<file path="config.mk">
export PLATFORM = ihp-sg13g2
export DESIGN_NAME = insn_loader
export DESIGN_NICKNAME = d
export VERILOG_FILES = /design/src/rtl/insn_loader_pkg.sv /design/src/rtl/insn_loader_assembler.sv /design/src/rtl/insn_loader.sv
export SDC_FILE = /design/constraint.sdc
export NUM_CORES = 1
export LEC_CHECK = 0
export BUFFER_PORTS_ARGS = -buffer_cell sg13g2_buf_4
export CAP_MARGIN = 40
export CORE_MARGIN = 22
export CORE_UTILIZATION = 45
export DETAILED_ROUTE_END_ITERATION = 12
export GPL_TIMING_DRIVEN = 0
export HOLD_SLACK_MARGIN = 0.02
export PLACE_DENSITY_LB_ADDON = 0.25
export SLEW_MARGIN = 20
export SYNTH_ARGS = -nofsm -noshare
export SYNTH_HDL_FRONTEND = slang
export SYNTH_SLANG_ARGS = --single-unit
export TNS_END_PERCENT = 1
</file>
<file path="constraint.sdc">
create_clock -name clk -period 4 [get_ports clk]
set_clock_uncertainty 0.1 [all_clocks]
set_input_delay 0.2 -clock clk [delete_from_list [all_inputs] [get_ports clk]]
set_output_delay 0.2 -clock clk [all_outputs]
set_load 0.02 [all_outputs]
</file>
<file path="src/rtl/insn_loader_pkg.sv">
// Shared constants and FSM encoding for the byte-stream
// instruction memory loader.
package insn_loader_pkg;

  localparam logic [7:0] SYNC_DEF = 8'hA5;
  localparam int INSN_W_DEF = 16;
  localparam int BYTES_PER_INSN = INSN_W_DEF / 8;

  typedef enum logic [1:0] {
    IDLE,
    LEN,
    DATA,
    CSUM
  } state_t;

  function automatic int bytes_per_insn(input int insn_w);
    return insn_w / 8;
  endfunction

endpackage

</file>
<file path="src/rtl/insn_loader_assembler.sv">
// Byte-to-word shift register; word_valid pulses the cycle
// after the final (least significant) byte of a word arrives.
module insn_assembler
  import insn_loader_pkg::*;
#(
  parameter int INSN_W = 16
) (
  input  logic              clk,
  input  logic              rst,
  input  logic              clr,
  input  logic              byte_valid,
  input  logic [7:0]        byte_data,
  output logic              last,
  output logic [INSN_W-1:0] word,
  output logic              word_valid
);

  localparam int BPI = bytes_per_insn(INSN_W);

  logic [1:0]        cnt;
  logic [INSN_W-1:0] sr;
  logic [INSN_W-1:0] nxt;

  assign nxt  = (sr << 8) | INSN_W'(byte_data);
  assign last = (cnt == 2'(BPI - 1));

  always_ff @(posedge clk or posedge rst) begin
    if (rst) begin
      cnt        <= '0;
      sr         <= '0;
      word       <= '0;
      word_valid <= 1'b0;
    end else begin
      word_valid <= 1'b0;
      if (clr) begin
        cnt <= '0;
        sr  <= '0;
      end else if (byte_valid) begin
        sr <= nxt;
        if (last) begin
          cnt        <= '0;
          word       <= nxt;
          word_valid <= 1'b1;
        end else begin
          cnt <= cnt + 2'd1;
        end
      end
    end
  end

endmodule

</file>
<file path="src/rtl/insn_loader.sv">
// Frame parser: SYNC, LEN, (LEN+1) MSB-first words, XOR checksum.
// Holds the CPU until a verified image has been written.
module insn_loader
  import insn_loader_pkg::*;
#(
  parameter int         ADDR_W = 8,
  parameter int         INSN_W = 16,
  parameter logic [7:0] SYNC   = SYNC_DEF
) (
  input  logic              clk,
  input  logic              rst,
  input  logic              in_valid,
  input  logic [7:0]        in_data,
  output logic              in_ready,
  output logic              mem_we,
  output logic [ADDR_W-1:0] mem_addr,
  output logic [INSN_W-1:0] mem_wdata,
  output logic              cpu_hold,
  output logic              load_done,
  output logic              load_err
);

  state_t state;
  state_t state_nx;

  logic       acc;
  logic       sync_hit;
  logic       data_byte;
  logic       last;
  logic       word_valid;
  logic [8:0] left;
  logic [7:0] csum;

  logic [INSN_W-1:0] word;

  assign in_ready  = ~rst;
  assign acc       = in_valid & in_ready;
  assign sync_hit  = acc && state == IDLE && in_data == SYNC;
  assign data_byte = acc && state == DATA;
  assign mem_we    = word_valid;
  assign mem_wdata = word;

  insn_assembler #(
    .INSN_W(INSN_W)
  ) u_asm (
    .clk        (clk),
    .rst        (rst),
    .clr        (sync_hit),
    .byte_valid (data_byte),
    .byte_data  (in_data),
    .last       (last),
    .word       (word),
    .word_valid (word_valid)
  );

  always_comb begin
    state_nx = state;
    unique case (state)
      IDLE: if (sync_hit) state_nx = LEN;
      LEN:  if (acc) state_nx = DATA;
      DATA: if (data_byte && last && left == 9'd1)
              state_nx = CSUM;
      CSUM: if (acc) state_nx = IDLE;
      default: state_nx = IDLE;
    endcase
  end

  always_ff @(posedge clk or posedge rst) begin
    if (rst) begin
      state     <= IDLE;
      left      <= '0;
      csum      <= '0;
      mem_addr  <= '0;
      cpu_hold  <= 1'b1;
      load_done <= 1'b0;
      load_err  <= 1'b0;
    end else begin
      state     <= state_nx;
      load_done <= 1'b0;
      if (sync_hit) begin
        cpu_hold <= 1'b1;
        load_err <= 1'b0;
        csum     <= '0;
        mem_addr <= '0;
      end
      if (acc && state == LEN) begin
        left <= {1'b0, in_data} + 9'd1;
        csum <= in_data;
      end
      if (data_byte) begin
        csum <= csum ^ in_data;
        if (last) left <= left - 9'd1;
      end
      if (acc && state == CSUM) begin
        if (in_data == csum) begin
          load_done <= 1'b1;
          cpu_hold  <= 1'b0;
        end else begin
          load_err <= 1'b1;
        end
      end
      // index advances after the write it addressed
      if (word_valid) mem_addr <= mem_addr + ADDR_W'(1);
    end
  end

endmodule

</file>
==> results of run 1 <==
-- cell type report --
type	count	area, sq um
fill	613	4970
sequential	57	2790
multi-input combinational	203	2160
timing repair buffer	64	773
clock buffer	17	392
buffer	15	205
inverter	19	105
clock inverter	7	38.1
-- cell usage after synthesis, types with 4 or more instances --
library cell   n  area share
dfrbpq_1      57        0.53
nand2_1       33       0.046
nor2_1        13       0.018
mux2_1        20       0.069
a21oi_1       19       0.033
xor2_1         5       0.014
buf_1          8       0.011
nor2b_1        4      0.0069
nor4_1         4      0.0083
xnor2_1       13       0.036
nand2b_1       5      0.0086
nand4_1        7       0.014
a22oi_1        6       0.012
nand3_1       14       0.024
o21ai_1       34       0.059
inv_1         18       0.019
-- cells by family (layout without fill, tap and decap cells) --
kind of cell / count (synthesis) / after routing / synth area share
simple gates: 99 / 99 / 0.169
flops: 57 / 57 / 0.531
mux: 21 / 21 / 0.0728
xor+xnor: 18 / 18 / 0.0497
compound gates: 65 / 65 / 0.119
buf+inv: 34 / 122 / 0.0590
-- worst max-delay path, delay by kind of cell --
| kind | cells | cell delay, ps |
|---|---|---|
| compound gates | 1 | 70 |
| buf+inv | 3 | 670 |
| simple gates | 4 | 940 |
-- final timing paths --
path | start | endpoint | slack [ps] | cells after the start
min in group asynchronous | rst | state[0] | 90 | 3
max in group asynchronous | rst | csum[6] | 3090 | 6
setup / recovery | in_data[3] | csum[3] | 2210 | 8
hold / removal | in_data[1] | csum[1] | 60 | 4
setup reg to reg | state[1] | state[0] | 2370 | 9
hold reg to reg | u_asm.cnt[1] | u_asm.cnt[1] | 180 | 2
-- power by group --
group | internal (mW) | total (mW) | switching (mW)
Clock | 0.306 | 0.477 | 0.171
Combinational | 0.133 | 0.269 | 0.135
Sequential | 0.947 | 1.01 | 0.0674
-- stage by stage --
step | std cells | instance area, sq um
floorplan | 294 | 5260
global placement | 329 | 5770
detailed placement | 352 | 5940
CTS | 382 | 6460
global route | 382 | 6460
finish | 382 | 6460
-- registers in the layout, indices dropped and copies added (netlist names), 2 cells and up --
| register | flops |
|---|---|
| state | 2 |
| mem_addr | 8 |
| u_asm.sr | 8 |
| csum | 8 |
| left | 9 |
| u_asm.word | 16 |
| u_asm.cnt | 2 |
-- layer usage --
layer   GRT usage  vias to the layer above
Metal4          0                        0
Metal2      0.167                     1104
Metal1          -                     1235
Metal3     0.0956                       55
Metal5          0                        -
-- what timing repair did --
action                                 4_1_cts  5_1_grt
setup buffers                                0        0
endpoints found under the hold margin       14        0
hold buffers                                 6        0
==> summary.md, run 1 <==
| Metric | Value |
|---|---|
| Outcome | complete, but fails checks |
| Failing checks | max-fanout violations |
| CP Launch Type | input pin |
| Routed len/inst | 27.1 um |
| Max-fanout violation count | 1 |
| Overflow left after global routing | 0 |
| Post-route ant nets | 0 |
| # setup viols final | 0 |
| Worst path cell trace | dlygate4sd3_1 > buf_16 > buf_1 > or2_1 > nor4_2 > nand2_2 > nand3_1 > o21ai_1 |
| Nets | 388 |
| Die Y-Extent | around 150 um |
| Actual slew at the worst max-slew pin | 454 ps |
| H-tree depth | 4 |
| Cells after synthesis | between 200 and 300 |
| Most common cell after layout, fill and taps aside | dfrbpq_1 |
| Final worst slack | 2210 ps |
| Synth unique cells | 33 |
| Sum Neg Setup Slack | 0 ps |
| Final Hold Slack | roughly 63 ps |
| Post-CTS Resized | 0 |
| Max_cap viols | 0 |
| Highest Signal Layer | Metal4 |
| Metal3 wire length | between 4 and 5 mm |
| Commonest non-fill, non-tap cells in the layout | 57 x dfrbpq_1, 38 x buf_4, 34 x o21ai_1, 33 x nand2_1, 31 x buf_1 |
| Final wirelength | approximately 10 mm |
| CTS tree | built |
| DIE AREA | 23100 sq um |
| Fin crit period | roughly 1800 ps |
| Crit-path slowest cell | dlygate4sd3_1 |
| Core area | roughly 11000 sq um |
| Pin count of the biggest net entering global routing | 17 |
| WP data required | a little over 4000 ps |
| TritonCTS Sinks | 57 |
| Syn-to-layout area delta | 22.9% |
| Initial Utilization | 0.460 |
| Worst slew slack as a fraction of its limit | 0.819 |
| Post-detail-place hpwl | 7.62 mm |
| Post-synthesis cell area | 5260 sq um |
| Post-Syn Area per Cell | 17.9 sq um |
| Fraction of layout cells with a size suffix above 1 | 0.175 |
| Number of well taps | 0 |
| Kind of critical path | in -> reg |
| Final max-slew violation count | 0 |
| Worst Setup End Kind | flip-flop |
| First-pass GRT wire length | 16.4 mm |
| Rows | 28 |
| PortBufs | 35 |
| Synth Warn # | 1 |
| Peak supply drop | 2390 uV |
| Antenna violations before repair | 0 |
| Seq/Total Area, Yosys | 0.531 |
| HP Class | in -> reg |
| Drt via density | 6.27 |
| Die X-Extent | between 150 and 200 um |
| Vias in the first global route | 2437 |
| Fin. Hold Viols | 0 |
| Drt first pass iters | 4 |
| Ys flop type | dfrbpq_1 |
| Antenna Cells | 0 |
| Final worst-path cycle share | 0.447 |
| Highest clock rate | 559 MHz |
| Via Count | between 2000 and 2500 |
| Metal2 wire length | approximately 5.6 mm |
| Worst-case clock buffer depth | 2 |
| Unrepaired setup endpoints after global routing | no |
| Tot Pwr | 1.76 mW |
| Leakage | 357 nW |
| Starting DRC count in detailed routing | between 200 and 250 |
| TritonCTS buffer count | 17 |
| Number of primary I/O pins | 40 |
| Worst path max stage delay | 410 ps |
| Root Driver | buf_4 |
| Layout Utilization | 0.566 |
| Clock Latency Late Sink | 330 ps |
| Crit Path Max Fanout | 8 |
| Post-Syn Nets | 305 |
| Pre-CTS setup slack | ~2300 ps |
| Global-route usage over all layers | 0.0635 |
| PwrDens | 272 nW/um^2 |
| # DRC | 0 |
| Synth Register Bits | 57 |
| Worst Path Arrival | approximately 1900 ps |
| Final Wtd Congestion | just under 0.5 |
| Metal4 routed WL | 292 um |
| Clock-pin slew on the worst setup and hold paths | 30 ps |
No activity file was read; power rests on OpenSTA's default activity.
==> inputs of run 2 (changes only) <==
- clock period: 4 -> 1.4 ns (I/O delays scaled with it)
==> run 2 against run 1 <==
  * Clock power rose to 2.9 times the previous value
  * Total power rose to 2.9 times the previous value
  * Count of clock-buffer cells in the layout unchanged
  * Utilization up 2.3 points
  * Setup slack worse by 2200 ps
  * Sequential cell count unchanged
  * Critical path depth down 1
  * First-iteration DRC count down 44%
  * Cell count up 3.4%
  * Sequential power rose to 2.9 times the previous value
  * Combinational power rose to 3.0 times the previous value
  * Routed wire length up 2.4%
  * The flow still finishes with violations (max-fanout violations)
==> summary.md, run 2 (same netlist as run 1, synthesis figures left out) <==
| Metric | Value |
|---|---|
| Max-fanout violation count | 1 |
| Reg with most FFs | u_asm.word |
| Final max-slew violation count | 0 |
| Most common cell after layout, fill and taps aside | dfrbpq_1 |
| WP data required | 1470 ps |
| Core area | approximately 11000 sq um |
| Clock Latency Late Sink | about 330 ps |
| Largest register FFs | 16 |
| HP Class | in -> reg |
| Root Driver | buf_4 |
| Peak supply drop | 6270 uV |
| Via Count | between 2000 and 2500 |
| Syn-to-layout area delta | 27.9% |
| Final Wtd Congestion | 0.499 |
| Regs by FF count | u_asm.word: 16 flops, left: 9 flops |
| Final worst-path cycle share | 0.962 |
| Worst slew slack as a fraction of its limit | 0.865 |
| Metal2 wire length | around 5.7 mm |
| Rows | 28 |
| Die X-Extent | between 150 and 200 um |
| Overflow left after global routing | 0 |
| Fin. Hold Viols | 0 |
| # setup viols final | 0 |
| Global-route usage over all layers | 0.0644 |
| Die Y-Extent | around 150 um |
| Fin crit period | 1350 ps |
| Failing checks | max-fanout violations |
| PwrDens | 756 nW/um^2 |
| Outcome | complete, but fails checks |
| Number of well taps | 0 |
| Worst Path Arrival | 1420 ps |
| Pre-CTS setup slack | -229 ps |
| Crit Path Max Fanout | 8 |
| Nets | between 400 and 500 |
| Starting DRC count in detailed routing | 122 |
| Post-route ant nets | 0 |
| Unrepaired setup endpoints after global routing | yes |
| Fillers | 591 |
| Routed len/inst | 26.8 um |
| Antenna Cells | 0 |
| Actual slew at the worst max-slew pin | 339 ps |
| Sum Neg Setup Slack | 0 ps |
| First-pass GRT wire length | roughly 16 mm |
| Post-detail-place hpwl | 7.70 mm |
| Reg2reg setup slack | ~54 ps |
| Max_cap viols | 0 |
| Leakage | 345 nW |
| Drt via density | 6.04 |
| Vias in the first global route | 2449 |
| CP Launch Type | flip-flop |
| # DRC | 0 |
| Final worst slack | 53.6 ps |
| Worst-case clock buffer depth | 2 |
| Highest clock rate | approximately 740 MHz |
| Commonest non-fill, non-tap cells in the layout | 57 x dfrbpq_1, 39 x buf_4, 34 x o21ai_1, 33 x nand2_1, 28 x buf_1 |
| Clock-pin slew on the worst setup and hold paths | 30 ps |
| DIE AREA | 23100 sq um |
| Metal4 routed WL | 260 um |
| Kind of critical path | reg -> reg |
| Drt first pass iters | 4 |
| Antenna violations before repair | 0 |
| H-tree depth | 4 |
| Fraction of layout cells with a size suffix above 1 | 0.205 |
| Initial Utilization | 0.460 |
| TritonCTS buffer count | 17 |
| Number of primary I/O pins | 40 |
| Metal3 wire length | 4.54 mm |
| Pin count of the biggest net entering global routing | 17 |
| Final wirelength | ~11 mm |
| TritonCTS Sinks | 57 |
| CTS tree | built |
| Worst Setup End Kind | flip-flop |
| PortBufs | 35 |
## run 2: cell types whose count changed in the layout (fill, tap and decap cells not counted), moves of 3 or more
cell / delta
buf_2: +4
buf_1: -3
dlygate4sd3_1: +6
buf_8: +5
## run 2: power breakdown
part / internal [mW] / switching [mW]
Combinational: 0.424 / 0.395
Sequential: 2.70 / 0.193
Clock: 0.874 / 0.498
## run 2: what timing repair did
item,in CTS,in global routing
hold buffers,12,0
setup buffers,1,6
pin swaps,0,3
endpoints found under the hold margin,24,0
resized for setup,15,4
endpoints found under the setup margin,33,38
## run 2: critical path, cell delays in order (launching register included)
cell	delay [ps]
dfrbpq_1	240
nand3b_1	70
buf_1	150
nand2b_1	120
buf_1	130
buf_4	160
a21oi_1	90
a221oi_1	130
## run 2: metrics by stage
stage                     std cells  hold slack (ps)   util  total power [mW]  area [sq um]
after detailed placement        352              143  0.520              3.67          5940
after global placement          329              148  0.505              3.61          5770
after global routing            395             28.1  0.589              5.29          6730
final                           395             30.5  0.589              5.09          6730
after floorplan                 294             65.6      -              3.39          5260
after CTS                       389             22.0  0.581              5.08          6640
## run 2: metal layers
layer | track usage | share of wire | vias up
Metal1 | - | - | 1263
Metal4 | 0.00138 | 0.025 | 4
Metal5 | 0 | 0.0046 | -
Metal2 | 0.164 | 0.54 | 1076
Metal3 | 0.0999 | 0.43 | 41
## run 2: final cells by class
class	count	area [sq um]	area share
buffer	15	230	0.0343
clock buffer	17	392	0.0583
clock inverter	7	38.1	0.00566
inverter	19	107	0.0159
multi-input combinational	203	2180	0.323
sequential	57	2790	0.415
timing repair buffer	77	992	0.148
## run 2: worst paths after layout
path,from,to,depth (start not counted)
min in group asynchronous,rst,state[0],4
max in group asynchronous,rst,u_asm.word_valid,7
worst min-delay path,in_data[4],u_asm.sr[4],4
worst max-delay path,state[0],csum[1],7
worst min register to register,u_asm.cnt[1],u_asm.cnt[1],2
worst max register to register,state[0],csum[1],7
==> inputs of run 3 (changes only) <==
- CORE_UTILIZATION: 45 -> 52
==> run 3 against run 2 <==
  * The run still ends with max-fanout violations unresolved
  * Non-clock buffer count is 1 lower
  * Register-to-register slack is essentially flat
  * Cell count is 0.25% lower
  * Combinational power rose by 2%
  * Count of clock-buffer cells in the layout unchanged
  * Utilization rose by 9.2 points
  * Sequential power barely moved
  * Sequential share of layout area rose by 0.14 points
  * Total power about the same
  * Routed wire length shrank 0.21%
  * Critical endpoint is now csum[4]
  * Largest cell class unchanged
==> summary.md, run 3 (same netlist as run 1, synthesis figures left out) <==
| Metric | Value |
|---|---|
| Worst Hold Path Cells | 4 |
| Outcome | complete, but fails checks |
| Commonest non-fill, non-tap cells in the layout | 55 x dfrbpq_1, 38 x buf_4, 34 x o21ai_1, 33 x nand2_1, 29 x buf_1 |
| Actual slew at the worst max-slew pin | approximately 440 ps |
| Drt first pass iters | 4 |
| Post-route ant nets | 0 |
| Routed len/inst | between 20 and 30 um |
| Nets | 400 |
| Worst-case clock buffer depth | 2 |
| Unrepaired setup endpoints after global routing | yes |
| R2r startpoint | state[1] |
| Worst slew slack as a fraction of its limit | 0.826 |
| CTS tree | built |
| Vias in the first global route | 2488 |
| R2r worst-path depth | 7 |
| Final Hold Slack | between 40 and 50 ps |
| HP Class | in -> reg |
| Hold wc startpoint | rst |
| Reg power frac | 0.571 |
| Fraction of layout cells with a size suffix above 1 | 0.211 |
| Clock Latency Late Sink | 330 ps |
| Post-detail-place hpwl | 7.38 mm |
| Worst Setup End Kind | flip-flop |
| Overflow left after global routing | 0 |
| Kind of critical path | in -> reg |
| TritonCTS Sinks | 57 |
| Most common cell after layout, fill and taps aside | dfrbpq_1 |
| Largest register FFs | 16 |
| Sw Ratio | 0.213 |
| Initial Utilization | 0.534 |
| Pin count of the biggest net entering global routing | 17 |
| Syn-to-layout area delta | 27.6% |
| PwrDens | 758 nW/um^2 |
| # setup viols final | 0 |
| Root Driver | buf_4 |
| Number of well taps | 0 |
| Pre-CTS setup slack | -235 ps |
| Drt via density | 6.33 |
| Die Y-Extent | 145 um |
| Max_cap viols | 0 |
| WHS Endpoint | state[1] |
| Clock-pin slew on the worst setup and hold paths | 30 ps |
| TritonCTS buffer count | 17 |
| H-tree depth | 4 |
| Leakage | 251 nW |
| Cells after DPL | roughly 350 |
| Core area | between 9000 and 10000 sq um |
| Final wirelength | about 11 mm |
| Fin crit period | 1360 ps |
| PortBufs | 35 |
| Int Power | between 4 and 5 mW |
| Peak supply drop | 7800 uV |
| Max-fanout violation count | 1 |
| Die X-Extent | 145 um |
| Final worst-path cycle share | 0.969 |
| Reg2reg setup slack | ~50 ps |
| WP data required | between 1500 and 2000 ps |
| DIE AREA | 20900 sq um |
| Antenna Cells | 0 |
| Regs by FF count | u_asm.word: 16 flops, left: 9 flops |
| Highest clock rate | 737 MHz |
| Fillers | 451 |
| Number of primary I/O pins | 40 |
| CP Launch Type | input pin |
| Final worst slack | roughly 43 ps |
| Starting DRC count in detailed routing | between 150 and 200 |
| P_sw | 1.08 mW |
| Failing checks | max-fanout violations |
| Sum Neg Setup Slack | 0 ps |
| Non-filler cells in the finished layout | 394 |
| Rows | 26 |
| Antenna violations before repair | 0 |
| Crit Path Max Fanout | 8 |
| Worst Path Arrival | 1460 ps |
| Final max-slew violation count | 0 |
| Global-route usage over all layers | 0.0696 |
| First-pass GRT wire length | 16.3 mm |
| Reg with most FFs | u_asm.word |
| Clock share of power | 0.265 |
| # DRC | 0 |
| R2R Path End | left[5] |
| Final Wtd Congestion | about 0.50 |
| Fin. Hold Viols | 0 |
| Comb pwr share | 0.164 |
| Via Count | roughly 2500 |
==> run 3: cell count changes in the layout (fill, tap and decap cells not counted), sizes merged <==
cell and delta:
dlygate4sd3 -1
==> run 3: area by class of cell <==
cell class	instances	area [sq um]	share of cell area
flip-flops and latches	57	2800	0.416
multi-input cells	203	2180	0.325
repair buffers	76	967	0.144
clock buffers	17	392	0.0584
plain buffers	15	232	0.0346
inverters	19	107	0.0159
clock inverters	7	38.1	0.00568
==> run 3: power groups by stage <==
stage / combinational [mW] / sequential [mW] / clock, mW
6_report: 0.833 / 2.90 / 1.35
5_1_grt: 0.913 / 2.93 / 1.45
2_1_floorplan: 0.479 / 2.91 / 0
3_5_place_dp: 0.749 / 2.91 / 0
4_1_cts: 0.785 / 2.89 / 1.37
3_3_place_gp: 0.711 / 2.90 / 0
==> run 3: critical path: stages <==
cell and delay, ps:
dlygate4sd3_1 370, buf_8 100, nand2b_1 70, nor4_2 390, nand2_2 280, nand3_1 110, o21ai_1 70
==> run 3: metal layers <==
metal / routed length [um] / vias to the layer above / track usage
Metal5: 0 / - / 0
Metal4: 549 / 0 / 0.00153
Metal3: 4520 / 85 / 0.109
Metal2: 5490 / 1149 / 0.176
Metal1: - / 1261 / -
==> run 3: worst max path at each step <==
stage	depth (start not counted)	from	endpoint	slack, ps
after floorplan	7	state[1]	left[7]	230
after global placement	6	state[0]	left[6]	-3
after detailed placement	9	state[1]	state[0]	-230
after CTS	8	state[1]	u_asm.word[3]	0.6
after global routing	7	in_data[7]	u_asm.sr[6]	-10
final	7	in_data[7]	csum[4]	40
==> run 3: timing repair <==
action	4_1_cts	5_1_grt
pin swaps	0	2
hold endpoints to repair	24	0
hold buffers	11	0
gates resized for setup	15	9
endpoints found under the setup margin	33	35
setup buffers	0	7
==> run 3: stage by stage <==
step | cell area [sq um] | util | power (mW)
detailed placement | 5940 | 0.602 | 3.66
finish | 6710 | 0.681 | 5.09
CTS | 6610 | 0.671 | 5.05
global route | 6710 | 0.681 | 5.29
floorplan | 5260 | - | 3.39
global placement | 5770 | 0.585 | 3.61
